`config.mk`:
```
export PLATFORM = ihp-sg13g2
export DESIGN_NAME = simple_logic_flat
export DESIGN_NICKNAME = d
export VERILOG_FILES = /design/src/rtl/simple_logic_if.sv /design/src/rtl/simple_logic.sv /design/src/flat_wrapper.sv
export SDC_FILE = /design/constraint.sdc
export NUM_CORES = 1
export LEC_CHECK = 0
export ABC_AREA = 1
export CAP_MARGIN = 15
export CELL_PAD_IN_SITES_DETAIL_PLACEMENT = 0
export CELL_PAD_IN_SITES_GLOBAL_PLACEMENT = 2
export CORE_MARGIN = 24
export CORE_UTILIZATION = 36
export CTS_CLUSTER_DIAMETER = 30
export CTS_CLUSTER_SIZE = 5
export DETAILED_ROUTE_END_ITERATION = 10
export DONT_BUFFER_PORTS = 1
export GPL_TIMING_DRIVEN = 1
export PLACE_DENSITY = 0.84
export SLEW_MARGIN = 20
export SYNTH_ARGS = -nofsm -noshare
export SYNTH_HDL_FRONTEND = slang
export SYNTH_SLANG_ARGS = --single-unit
```
`constraint.sdc`:
```
create_clock -name clk -period 1.6 [get_ports clk]
set_clock_uncertainty 0.1 [all_clocks]
set_input_delay 0.08 -clock clk [delete_from_list [all_inputs] [get_ports clk]]
set_output_delay 0.08 -clock clk [all_outputs]
set_load 0.005 [all_outputs]
```
`src/rtl/simple_logic_if.sv`:
```
// Operand/result bundle for simple_logic; the master drives operands, the slave returns results.
// Carries the par signal only when SIMPLE_LOGIC_PARITY_EN is defined.
interface simple_logic_if #(
  parameter int WIDTH = 1,
  parameter int CNT_W = 16
);

  logic             en;
  logic [WIDTH-1:0] a;
  logic [WIDTH-1:0] b;
  logic [WIDTH-1:0] o1;
  logic [WIDTH-1:0] o2;
  logic [WIDTH-1:0] o3;
  logic             vld;
  logic [CNT_W-1:0] chg_cnt;

`ifdef SIMPLE_LOGIC_PARITY_EN
  logic             par;

  modport master (
    output en, a, b,
    input  o1, o2, o3, vld, chg_cnt, par
  );

  modport slave (
    input  en, a, b,
    output o1, o2, o3, vld, chg_cnt, par
  );
`else
  modport master (
    output en, a, b,
    input  o1, o2, o3, vld, chg_cnt
  );

  modport slave (
    input  en, a, b,
    output o1, o2, o3, vld, chg_cnt
  );
`endif

endinterface

```
`src/rtl/simple_logic.sv`:
```
// Registered bitwise AND/OR/XOR unit with a valid strobe and a saturating operand-change counter.
// Optional registered parity of the XOR result is enabled by defining SIMPLE_LOGIC_PARITY_EN.
module simple_logic #(
  parameter int WIDTH = 1,
  parameter int CNT_W = 16
) (
  input logic           clk,
  input logic           rst_n,
  simple_logic_if.slave bus
);

  localparam logic [CNT_W-1:0] CntMax = {CNT_W{1'b1}};
  localparam logic [CNT_W-1:0] CntOne = {{(CNT_W-1){1'b0}}, 1'b1};

  logic [WIDTH-1:0]   o1_q, o1_d;
  logic [WIDTH-1:0]   o2_q, o2_d;
  logic [WIDTH-1:0]   o3_q, o3_d;
  logic               vld_q, vld_d;
  logic [CNT_W-1:0]   cnt_q, cnt_d;
  logic [2*WIDTH-1:0] prev_q, prev_d;
  logic [2*WIDTH-1:0] cur;

  assign cur = {bus.a, bus.b};

  // Operands are only looked at when en is high, so X on a/b while idle cannot leak in.
  always_comb begin
    o1_d   = o1_q;
    o2_d   = o2_q;
    o3_d   = o3_q;
    vld_d  = 1'b0;
    cnt_d  = cnt_q;
    prev_d = prev_q;
    if (bus.en) begin
      o1_d   = bus.a & bus.b;
      o2_d   = bus.a | bus.b;
      o3_d   = bus.a ^ bus.b;
      vld_d  = 1'b1;
      prev_d = cur;
      if ((cur != prev_q) && (cnt_q != CntMax)) begin
        cnt_d = cnt_q + CntOne;
      end
    end
  end

  always_ff @(posedge clk or negedge rst_n) begin
    if (!rst_n) begin
      o1_q   <= '0;
      o2_q   <= '0;
      o3_q   <= '0;
      vld_q  <= 1'b0;
      cnt_q  <= '0;
      prev_q <= '0;
    end else begin
      o1_q   <= o1_d;
      o2_q   <= o2_d;
      o3_q   <= o3_d;
      vld_q  <= vld_d;
      cnt_q  <= cnt_d;
      prev_q <= prev_d;
    end
  end

  assign bus.o1      = o1_q;
  assign bus.o2      = o2_q;
  assign bus.o3      = o3_q;
  assign bus.vld     = vld_q;
  assign bus.chg_cnt = cnt_q;

`ifdef SIMPLE_LOGIC_PARITY_EN
  logic par_q, par_d;

  // Parity tracks o3 exactly: same load condition, same hold, same reset.
  always_comb begin
    par_d = par_q;
    if (bus.en) begin
      par_d = ^(bus.a ^ bus.b);
    end
  end

  always_ff @(posedge clk or negedge rst_n) begin
    if (!rst_n) begin
      par_q <= 1'b0;
    end else begin
      par_q <= par_d;
    end
  end

  assign bus.par = par_q;
`endif

endmodule

```
`src/flat_wrapper.sv`:
```
// flat-port wrapper written by rule: the top's interface ports become plain ports
module simple_logic_flat 
#(
  parameter int WIDTH = 1,
  parameter int CNT_W = 16
)
  (clk, rst_n, bus_en, bus_a, bus_b, bus_o1, bus_o2, bus_o3, bus_vld, bus_chg_cnt);
  simple_logic_if #(.WIDTH(WIDTH), .CNT_W(CNT_W)) bus_i ();
  input logic clk;
  input logic rst_n;
  input wire logic [$bits(bus_i.en)-1:0] bus_en;
  input wire logic [$bits(bus_i.a)-1:0] bus_a;
  input wire logic [$bits(bus_i.b)-1:0] bus_b;
  output wire logic [$bits(bus_i.o1)-1:0] bus_o1;
  output wire logic [$bits(bus_i.o2)-1:0] bus_o2;
  output wire logic [$bits(bus_i.o3)-1:0] bus_o3;
  output wire logic [$bits(bus_i.vld)-1:0] bus_vld;
  output wire logic [$bits(bus_i.chg_cnt)-1:0] bus_chg_cnt;
  assign bus_i.en = bus_en;
  assign bus_i.a = bus_a;
  assign bus_i.b = bus_b;
  assign bus_o1 = bus_i.o1;
  assign bus_o2 = bus_i.o2;
  assign bus_o3 = bus_i.o3;
  assign bus_vld = bus_i.vld;
  assign bus_chg_cnt = bus_i.chg_cnt;
  simple_logic #(.WIDTH(WIDTH), .CNT_W(CNT_W)) u_core (.clk(clk), .rst_n(rst_n), .bus(bus_i));
endmodule
```
==> summary.md, run 1 <==
| Metric | Value |
|---|---|
| Share of post-route cells with drive strength above 1 | `24.6%` |
| Commonest cells in the synthesized netlist | `dfrbpq_1 (22), nand2_2 (22), nand3_1 (17)` |
| Kind of launch point of the worst setup path | `flip-flop` |
| DR DRC count | `0` |
| Slowest cell delay on critical path | `around 0.2 ns` |
| Rows | `19` |
| Xor and xnor fraction of the mapped netlist area | `roughly 6%` |
| Total power after layout | `approximately 1.3 mW` |
| Count of buffers inserted at the top-level ports | `0` |
| Antenna violations before repair | `0` |
| Post-route antenna net violation count | `0` |
| Gpl congestion | `just under 0.5` |
| YS warnings | `1` |
| Vias per std cell | `5.50` |
| Post-detail-place hpwl | `between 2000 and 3000 µm` |
| Post-route clock period utilization | `93.4%` |
| Slew HR | `roughly nine tenths` |
| Multiplexer fraction of the synthesized cell area | `0%` |
| Congestion Overflow GR | `0` |
| Number of nets in the final layout | `171` |
| Aggregate global-route resource usage | `between 3 and 4%` |
| Clock Path Buffers | `2` |
| Largest family of logic cells by synthesized area | `simple AND/OR/NAND/NOR gates` |
| Area contributors post-synth | `dfrbpq_1 (51%), nand2_2 (11%), nand3_1 (7.3%)` |
| Layout overhead on the synthesized area | `17.5%` |
| Compound-Gate Fraction of Synth Area | `around 6.1%` |
| Critical Path Most Common Cell | `nor3_2` |
| Final setup fails | `0` |
| Post-synth top flop | `dfrbpq_1` |
| Die width | `125 µm` |
| Arrival @ worst endpoint | `roughly 1.5 ns` |
| CORE AREA | `~5500 µm²` |
| Total number of vias | `approximately 920` |
| CP Max Fanout | `7` |
| Later-pin clock latency in the skew report | `0.19 ns` |
| Power Dens Cells | `between 500 and 600 nW/µm²` |
| Cell type with the highest aggregate area in the netlist | `dfrbpq_1` |
| Starting density of the core | `about two fifths` |
| Setup repair after global routing missed its margin | `true` |
| Die height | `approximately 120 µm` |
| Maximum number of pins on one net before global-route repair | `23` |
| Buffers plus inverters on the worst setup path | `3` |
| Count of TritonRoute iterations in the first routing pass | `4` |
| Achievable frequency | `roughly 670 MHz` |
| Class of the most critical setup path | `flip-flop to flip-flop` |
| Tap Count | `0` |
| Number of inserted diodes | `0` |
| Number of sinks on the clock net | `22` |
| Syn_nets | `between 100 and 150` |
| Library cell contributing the largest single delay on the critical path | `dfrbpq_1` |
| Post-synthesis instance total | `approximately 130` |
| Max Cap Viol | `0` |
| Clock-pin slew reported for the worst setup and hold paths after clock tree synthesis | `0.05 ns` |
| Endpoint class of the critical path | `flip-flop` |
| Path class of the lowest-slack min-delay path | `input pin to flip-flop` |
| First-pass GRT wire length | `6090 µm` |
| Hold WS | `0.0365 ns` |
| IR Drop Worst-Case VDD | `about 4.5 mV` |
| Fraction of synthesized cell area taken by the top area cell type | `roughly 51%` |
| H-tree levels | `2` |
| Portion of the post-synthesis area used by sequential elements | `approximately half` |
| Number of global-route vias before repair | `952` |
| Slew at the pin closest to its max-slew limit | `roughly 0.23 ns` |
| Final max-slew violation count | `0` |
| Worst path cell trace | `inv_2 -> nor3_2 -> nand4_1 -> nor3_2 -> nand3_1 -> nor3_2 -> nand3_1 -> buf_2 -> nand2_2 -> buf_8 -> nand2_1 -> nand2_1` |
| Post-layout min period | `between 1 and 1.5 ns` |
| Post-synthesis share of cell area spent on and, or, nand and nor gates | `roughly 31%` |
| P_leak | `just over 200 nW` |
| Pins over their fanout limit | `0` |
| Hold violation count in the final report | `0` |
| Status | `finished clean` |
| Summed instance area of the synthesized netlist | `roughly 2100 µm²` |
| Number of buffers created by CTS | `5` |
| Top Family by Delay on Critical Path | `simple AND/OR/NAND/NOR gates` |
| Initial drt markers | `42` |
| Count of boundary I/O pins | `25` |
| Routed length per placed instance | `23.4 µm` |
| Avg Cell Area, Syn | `roughly 16 µm²` |
| Wire length after detailed routing | `roughly 3900 µm` |
| Worst reg2reg setup slack | `approximately 0.11 ns` |
| Required time at the endpoint of the critical path | `between 1.5 and 2 ns` |
| CTS Root Cell | `buf_4` |
| Count of distinct cell types in the synthesized netlist | `20` |
| Die Area | `between 15,000 and 20,000 µm²` |
| Clock tree from TritonCTS | `done` |
| FF+latch count, synth | `22` |
-- final timing paths --
check	from	end	cells past startpoint
min reg2reg	u_core.prev_q[1]	u_core.prev_q[1]	2
max in group asynchronous	rst_n	u_core.bus.chg_cnt[5]	3
max	u_core.bus.chg_cnt[2]	u_core.bus.chg_cnt[3]	12
min	bus_b	u_core.bus.o3	3
max reg2reg	u_core.bus.chg_cnt[2]	u_core.bus.chg_cnt[3]	12
min in group asynchronous	rst_n	u_core.bus.chg_cnt[9]	2
-- metal layers --
layer	routed length (µm)	global-route usage [%]
Metal2	2100	8.51
Metal3	1770	6.04
Metal4	25	0
Metal5	0	0
-- kinds of logic after synthesis --
family,Yosys count
compound gates,13
simple gates,69
flops,22
xor+xnor,9
buf+inv,18
-- worst reg2reg max path, stage by stage (launching register included) --
cell	delay, ns
dfrbpq_1	0.20
inv_2	0.04
nor3_2	0.10
nand4_1	0.14
nor3_2	0.10
nand3_1	0.12
nor3_2	0.11
nand3_1	0.12
buf_2	0.10
nand2_2	0.05
buf_8	0.10
nand2_1	0.05
nand2_1	0.03
-- metrics by stage --
| stage | util [%] | worst slack (ns) | area, µm² | std cells | TNS, ns |
|---|---|---|---|---|---|
| CTS | 43.8 | 0.0532 | 2410 | 160 | 0 |
| detailed placement | 40.7 | 0.0699 | 2240 | 147 | 0 |
| floorplan | - | -0.167 | 2130 | 131 | -2.01 |
| global placement | 40.7 | 0.120 | 2240 | 147 | 0 |
| global route | 45.3 | -0.0571 | 2500 | 167 | -0.590 |
| finish | 45.3 | 0.106 | 2500 | 167 | 0 |
-- sequential cells by signal, summed over array words and instances (netlist names) --
signal,cells
u_core.bus.vld,1
u_core.bus.chg_cnt,16
u_core.bus.o3,1
u_core.bus.o1,1
u_core.prev_q,2
u_core.bus.o2,1
-- final cells by class --
cell class	instances	area, µm²
clock buffer	6	79.8
clock inverter	2	10.9
fill	337	3020
inverter	15	85.3
multi-input combinational	91	927
sequential	22	1080
timing repair buffer	31	312
-- report_power, final --
part / internal [mW] / total [mW] / switching [mW]
logic: 0.0993 / 0.230 / 0.131
registers: 0.825 / 0.849 / 0.0235
clock network: 0.126 / 0.254 / 0.127
-- placed cells by master (no fill, tap or decap), types with 2 or more instances in the layout --
master / instances
nand3_1: 17
dfrbpq_1: 20
buf_1: 23
dlygate4sd3_1: 5
o21ai_1: 6
nor2b_1: 4
xor2_1: 3
a21oi_1: 4
buf_8: 2
inv_2: 2
xnor2_1: 6
inv_1: 15
nor2_1: 5
nor3_2: 3
nand2_1: 12
nand2_2: 24
nor3_1: 2
buf_4: 6
dfrbpq_2: 2
a21o_1: 2
-- repair_timing --
| action | CTS | global route |
|---|---|---|
| setup buffers | 0 | 3 |
| endpoints found under the setup margin | 0 | 16 |
| endpoints found under the hold margin | 28 | 0 |
| gates resized for setup | 0 | 7 |
| hold buffers | 5 | 0 |
No activity file was read; power rests on OpenSTA's default activity.
==> run 2: changes to the inputs <==
--- a/config.mk
+++ b/config.mk
@@ -7,10 +7,8 @@
 export LEC_CHECK = 0
 export ABC_AREA = 1
 export CAP_MARGIN = 15
-export CELL_PAD_IN_SITES_DETAIL_PLACEMENT = 0
-export CELL_PAD_IN_SITES_GLOBAL_PLACEMENT = 2
 export CORE_MARGIN = 24
-export CORE_UTILIZATION = 36
+export CORE_UTILIZATION = 55
 export CTS_CLUSTER_DIAMETER = 30
 export CTS_CLUSTER_SIZE = 5
 export DETAILED_ROUTE_END_ITERATION = 10
==> run 2 against run 1 <==
The flow now finishes with violations (negative setup slack); combinational power is 6% higher; fmax is 12% lower; sequential cell count stayed put; count of clock-buffer cells in the layout stayed put; via count is 13% higher; cell count is 6.0% higher; critical path depth stayed put; critical endpoint unchanged; largest power group unchanged; highest routed layer unchanged.
==> summary.md, run 2 (synthesis gave the netlist of run 1 again) <==
| Metric | Value |
|---|---|
| Status | `finished, violations left` |
| Violations in the final reports | `negative setup slack` |
| Hold WS | `0.0434 ns (+0.00684 ns)` |
| Count of TritonRoute iterations in the first routing pass | `4 (unchanged)` |
| Place WS | `-0.0193 ns (-0.0892 ns)` |
| Number of global-route vias before repair | `940 (-1.3%)` |
| Count of boundary I/O pins | `25 (unchanged)` |
| Most frequent standard cell in the layout excluding fill and tap cells | `buf_1` |
| Total cell area at the placement stage | `2230 µm² (-0.57%)` |
| Top Family by Delay on Critical Path | `simple AND/OR/NAND/NOR gates` |
| Depth of the worst hold-timing path | `3 (unchanged)` |
| Wire length after detailed routing | `4300 µm (+10%)` |
| Clock-pin slew reported for the worst setup and hold paths after clock tree synthesis | `0.06 ns (about the same)` |
| Tap Count | `0 (unchanged)` |
| Setup repair after global routing missed its margin | `true` |
| Aggregate global-route resource usage | `4.79% (+1.2 points)` |
| Post-layout min period | `1.69 ns (+0.195 ns)` |
| Arrival @ worst endpoint | `1.67 ns (+0.20 ns)` |
| Layout overhead on the synthesized area | `20.8%` |
| CTS Root Cell | `buf_2` |
| Clock tree from TritonCTS | `done` |
| CP Max Fanout | `4 (-3)` |
| Die height | `110 µm (-12%)` |
| Slew at the pin closest to its max-slew limit | `0.227 ns (-0.00127 ns)` |
| Post-route antenna net violation count | `0 (unchanged)` |
| Total number of vias | `1,035 (+13%)` |
| Max FFs per register | `16 (unchanged)` |
| Gpl congestion | `0.512 (+4.4%)` |
| First-pass GRT wire length | `6310 µm (+3.5%)` |
| Buffers plus inverters on the worst setup path | `3 (unchanged)` |
| Maximum number of pins on one net before global-route repair | `23 (unchanged)` |
| Clock Path Buffers | `2 (unchanged)` |
| Antenna violations before repair | `0 (unchanged)` |
| Worst path cell trace | `nand2_2 -> nor3_2 -> nand4_1 -> buf_2 -> nor3_2 -> nand3_1 -> nor3_2 -> nand3_1 -> buf_2 -> buf_8 -> nand3_1 -> nand2_1` |
| Number of nets in the final layout | `181 (+5.8%)` |
| Required time at the endpoint of the critical path | `1.58 ns (about the same)` |
| Power Dens Cells | `497 nW/µm² (-6.8%)` |
| Slowest cell delay on critical path | `0.21 ns (about the same)` |
| Number of buffers created by CTS | `5 (unchanged)` |
| Later-pin clock latency in the skew report | `0.20 ns (about the same)` |
| Die width | `110 µm (-12%)` |
| P_leak | `76.1 nW (-62%)` |
| Achievable frequency | `592 MHz (-12%)` |
| Total power after layout | `1.28 mW (-4.2%)` |
| Path depth of the worst reg2reg path | `12 (unchanged)` |
| Rows | `15 (-4)` |
| Pins over their fanout limit | `0 (unchanged)` |
| Final max-slew violation count | `0 (unchanged)` |
| H-tree levels | `2 (unchanged)` |
| Most frequent cells in the layout | `buf_1 (27), nand2_2 (22), dfrbpq_1 (20), inv_1 (17), nand3_1 (17)` |
| Vias per std cell | `5.85 (+6.3%)` |
| Die Area | `12,100 µm² (-22%)` |
| Number of sinks on the clock net | `22 (unchanged)` |
| Setup WS post-layout | `-0.0889 ns (-0.195 ns)` |
| Slew HR | `90.9% (about the same)` |
| Final setup fails | `14 (+14)` |
| Number of filler instances in the final layout | `155 (-54%)` |
| Congestion Overflow GR | `0 (unchanged)` |
| Count of buffers inserted at the top-level ports | `0 (unchanged)` |
| Class of the most critical setup path | `flip-flop to flip-flop` |
| Initial drt markers | `107 (+150%)` |
| Max Cap Viol | `0 (unchanged)` |
| Share of post-route cells with drive strength above 1 | `23.2% (-1.4 points)` |
| CORE AREA | `3510 µm² (-36%)` |
| Starting density of the core | `60.5% (+22 points)` |
| Post-detail-place hpwl | `2850 µm (-2.1%)` |
| IR Drop Worst-Case VDD | `5.13 mV (+14%)` |
| Number of inserted diodes | `0 (unchanged)` |
| Finished layout cell area | `2570 µm² (+2.8%)` |
| Kind of launch point of the worst setup path | `flip-flop` |
| Total stage count of the critical path | `12 (unchanged)` |
| Routed length per placed instance | `24.3 µm (+4.0%)` |
| Path class of the lowest-slack min-delay path | `input pin to flip-flop` |
| Post-route clock period utilization | `106% (+12 points)` |
| Endpoint class of the critical path | `flip-flop` |
| DR DRC count | `0 (unchanged)` |
| Hold violation count in the final report | `0 (unchanged)` |
| Library cell contributing the largest single delay on the critical path | `dfrbpq_2` |
run 2: cell types whose count changed in the layout (fill, tap and decap cells not counted), sizes merged:
cell,before,now
buf,32,40
dlygate4sd3,5,7
run 2: layer usage:
metal / up-vias / global-route usage, % / routed length, µm
Metal1: 532 / - / -
Metal2: 459 / 12.8 / 2260
Metal3: 44 / 6.86 / 1840
Metal4: 0 / 0.231 / 209
Metal5: - / 0 / 0
run 2: path summary, 6_finish.rpt:
kind | startpoint | endpoint | slack (ns)
worst max-delay path | u_core.bus.chg_cnt[0] | u_core.bus.chg_cnt[3] | -0.09
max in group asynchronous | rst_n | u_core.bus.chg_cnt[2] | 0.70
min in group asynchronous | rst_n | u_core.bus.chg_cnt[8] | 0.40
worst min-delay path | bus_a | u_core.bus.o3 | 0.04
worst max register to register | u_core.bus.chg_cnt[0] | u_core.bus.chg_cnt[3] | -0.09
worst min register to register | u_core.prev_q[0] | u_core.prev_q[0] | 0.23
run 2: final cells by class:
| cell class | instances | area (µm²) | share of cell area, % |
|---|---|---|---|
| multi-input cells | 91 | 920 | 35.9 |
| flip-flops and latches | 22 | 1080 | 42.1 |
| inverters | 15 | 81.6 | 3.18 |
| repair buffers | 41 | 419 | 16.3 |
| clock buffers | 6 | 52.6 | 2.05 |
| clock inverters | 2 | 10.9 | 0.424 |
run 2: through the flow:
| step | util (%) | cells | setup TNS (ns) |
|---|---|---|---|
| after floorplan | - | 131 | -2.01 |
| after global placement | 63.5 | 146 | 0 |
| after detailed placement | 63.5 | 146 | -0.0239 |
| after CTS | 70.6 | 171 | -0.0134 |
| after global routing | 73.1 | 177 | -2.76 |
| final | 73.1 | 177 | -0.776 |
run 2: repair_timing:
action	in CTS	in global routing
setup buffers	11	3
endpoints found under the setup margin	4	16
hold buffers	6	1
pin swaps	3	14
gates resized for setup	3	5
hold endpoints to repair	28	2
run 2: where the power goes:
part           total, mW  internal, mW  switching (mW)
Combinational      0.244         0.100           0.144
Sequential         0.845         0.821          0.0235
Clock              0.188        0.0731           0.114
run 2: tightest hold or removal path, cell delays in order:
cell and delay, ns:
o21ai_1 0.08, a21oi_1 0.06, a21o_1 0.07
==> run 3: changes to the inputs <==
--- a/config.mk
+++ b/config.mk
@@ -7,7 +7,7 @@
 export LEC_CHECK = 0
 export ABC_AREA = 1
 export CAP_MARGIN = 15
-export CORE_MARGIN = 24
+export CORE_MARGIN = 20
 export CORE_UTILIZATION = 55
 export CTS_CLUSTER_DIAMETER = 30
 export CTS_CLUSTER_SIZE = 5
==> run 3 against run 2 <==
The run now ends clean; setup slack improved by 0.11 ns; design area is 2.0% lower; sequential share of layout area is 0.92 points higher; clock power is 3% higher; fmax up 6.8%; count of clock-buffer cells in the layout unchanged; non-clock buffer count decreased by 4; utilization is 1.4 points lower; total power grew 1.1%.
==> summary.md, run 3 (synthesis gave the netlist of run 1 again) <==
| Metric | Value |
|---|---|
| Arrival @ worst endpoint | `1.57 ns (-0.10 ns)` |
| Number of sinks on the clock net | `22 (unchanged)` |
| CORE AREA | `3510 µm² (unchanged)` |
| Metal4 global-route usage | `0% (-0.23 points)` |
| IR Drop Worst-Case VDD | `3.84 mV (-25%)` |
| Setup WS post-layout | `0.0185 ns (+0.107 ns)` |
| Starting density of the core | `60.5% (unchanged)` |
| Metal2 capacity usage during global routing | `12.8% (about the same)` |
| Clock tree from TritonCTS | `done` |
| Path class of the lowest-slack min-delay path | `input pin to flip-flop` |
| Post-detail-place hpwl | `2690 µm (-5.8%)` |
| Later-pin clock latency in the skew report | `0.21 ns (about the same)` |
| Path depth of the worst reg2reg path | `11 (-1)` |
| Layout overhead on the synthesized area | `18.4%` |
| Number of buffers created by CTS | `5 (unchanged)` |
| Startpoint of the worst hold path | `bus_b` |
| Routed length per placed instance | `23.5 µm (-3.4%)` |
| Clock Path Buffers | `2 (unchanged)` |
| Count of buffers inserted at the top-level ports | `0 (unchanged)` |
| Power Dens Cells | `513 nW/µm² (+3.2%)` |
| P_leak | `77.3 nW (+1.6%)` |
| Post-route antenna net violation count | `0 (unchanged)` |
| Final max-slew violation count | `0 (unchanged)` |
| Endpoint class of the critical path | `flip-flop` |
| Post-layout min period | `1.58 ns (-0.107 ns)` |
| Initial drt markers | `86 (-20%)` |
| Tap Count | `0 (unchanged)` |
| Share of post-route cells with drive strength above 1 | `25.4% (+2.3 points)` |
| Number of inserted diodes | `0 (unchanged)` |
| Setup repair after global routing missed its margin | `true` |
| Vias per std cell | `5.84 (-0.16%)` |
| Number of nets in the final layout | `177 (-2.2%)` |
| Aggregate global-route resource usage | `4.98% (+0.20 points)` |
| DR DRC count | `0 (unchanged)` |
| Most frequent standard cell in the layout excluding fill and tap cells | `buf_1` |
| Pins over their fanout limit | `0 (unchanged)` |
| Die Area | `10,400 µm² (-14%)` |
| CP Max Fanout | `4 (unchanged)` |
| CTS Root Cell | `buf_2` |
| Count of TritonRoute iterations in the first routing pass | `4 (unchanged)` |
| Worst r2r src | `u_core.bus.chg_cnt[0]` |
| Count of boundary I/O pins | `25 (unchanged)` |
| Class of the most critical setup path | `flip-flop to flip-flop` |
| Worst path cell trace | `nand2_2 -> nor3_2 -> nand4_1 -> nor3_2 -> nand3_1 -> nor3_2 -> nand3_1 -> buf_2 -> buf_2 -> nand3_1 -> nand2_2` |
| Busiest layer in global routing | `Metal2` |
| Global Route Metal3 Usage | `7.80% (+0.94 points)` |
| Slowest cell delay on critical path | `0.21 ns (about the same)` |
| Maximum number of pins on one net before global-route repair | `23 (unchanged)` |
| Hold violation count in the final report | `0 (unchanged)` |
| Number of filler instances in the final layout | `161 (+3.9%)` |
| Reg-to-Reg End | `u_core.bus.chg_cnt[0]` |
| Die width | `102 µm (-7.3%)` |
| Final setup fails | `0 (-14)` |
| Gpl congestion | `0.496 (-3.2%)` |
| Hold WS | `0.0311 ns (-0.0123 ns)` |
| Congestion Overflow GR | `0 (unchanged)` |
| Worst reg2reg setup slack | `0.02 ns (+0.11 ns)` |
| Wire length after detailed routing | `4060 µm (-5.6%)` |
| Kind of launch point of the worst setup path | `flip-flop` |
| Required time at the endpoint of the critical path | `1.59 ns (about the same)` |
| First-pass GRT wire length | `5680 µm (-9.9%)` |
| Sink of the worst hold path | `u_core.bus.o3` |
| Post-route clock period utilization | `98.8% (-6.7 points)` |
| Die height | `102 µm (-7.3%)` |
| Slew at the pin closest to its max-slew limit | `0.233 ns (+0.00557 ns)` |
| Setup Total Neg Slack | `0 ns (+0.776 ns)` |
| Max FFs per register | `16 (unchanged)` |
| Antenna violations before repair | `0 (unchanged)` |
| Library cell contributing the largest single delay on the critical path | `dfrbpq_2` |
| Depth of the worst hold-timing path | `3 (unchanged)` |
| Max Cap Viol | `0 (unchanged)` |
| Rows | `15 (unchanged)` |
| Clock-pin slew reported for the worst setup and hold paths after clock tree synthesis | `0.07 ns (about the same)` |
| H-tree levels | `2 (unchanged)` |
| Achievable frequency | `632 MHz (+6.8%)` |
| Status | `finished clean` |
| Slew HR | `90.7% (-0.22 points)` |
| Number of global-route vias before repair | `899 (-4.4%)` |
| Total number of vias | `1,010 (-2.4%)` |
| Most frequent cells in the layout | `buf_1 (27), nand2_2 (25), dfrbpq_1 (19), nand3_1 (17), inv_1 (16)` |
| Place WS | `0.0196 ns (+0.0389 ns)` |
==> run 3: cell types whose count changed in the layout (fill, tap and decap cells not counted), sizes merged <==
cell,change
buf,-2
dlygate4sd3,-2
==> run 3: worst max-delay path by stage <==
stage	from	endpoint	slack [ns]	cells past startpoint
2_1_floorplan	u_core.bus.chg_cnt[0]	u_core.bus.chg_cnt[9]	-0.17	11
3_3_place_gp	u_core.bus.chg_cnt[1]	u_core.bus.chg_cnt[11]	0.12	11
3_5_place_dp	u_core.bus.chg_cnt[0]	u_core.bus.chg_cnt[10]	0.02	11
4_1_cts	u_core.bus.chg_cnt[0]	u_core.bus.chg_cnt[8]	0.008	11
5_1_grt	u_core.bus.chg_cnt[0]	u_core.bus.chg_cnt[0]	-0.13	11
6_report	u_core.bus.chg_cnt[0]	u_core.bus.chg_cnt[0]	0.02	11
==> run 3: repair_timing <==
| action | CTS | global route |
|---|---|---|
| hold buffers | 5 | 0 |
| setup buffers | 0 | 10 |
| gates resized for setup | 0 | 11 |
| endpoints found under the hold margin | 28 | 0 |
| setup endpoints to repair | 0 | 16 |
==> run 3: layout make-up <==
class | instances | area, µm² | share of cell area, %
flip-flops and latches | 22 | 1080 | 43.1
multi-input cells | 91 | 931 | 37.0
repair buffers | 37 | 354 | 14.1
inverters | 15 | 83.5 | 3.32
clock buffers | 6 | 52.6 | 2.09
clock inverters | 2 | 10.9 | 0.433
==> run 3: where the power goes <==
group          total [mW]  internal [mW]  switching, mW
logic               0.246          0.104          0.141
clock network       0.193         0.0732          0.120
registers           0.851          0.823         0.0285
total                1.29           1.00          0.290
==> run 3: metrics by stage <==
stage	utilization (%)	power, mW	instance area, µm²	instances
after floorplan	-	0.990	2130	131
after global placement	63.5	1.05	2230	146
after detailed placement	63.5	1.06	2230	146
after CTS	67.6	1.25	2380	159
after global routing	71.6	1.34	2510	173
final	71.6	1.29	2510	173
==> run 3: critical path, delay by kind of cell (launching register included) <==
family	cells	cell delay [ns]
buffers and inverters	2	0.23
and+or+nand+nor	9	0.94
DFF	1	0.21
==> run 3: per-layer routing <==
layer | wire length, µm | part of all wire (%) | vias to the layer above
Metal1 | - | - | 521
Metal2 | 2140 | 53 | 446
Metal3 | 1690 | 42 | 43
Metal4 | 232 | 5.7 | 0
Metal5 | 0 | 0 | -
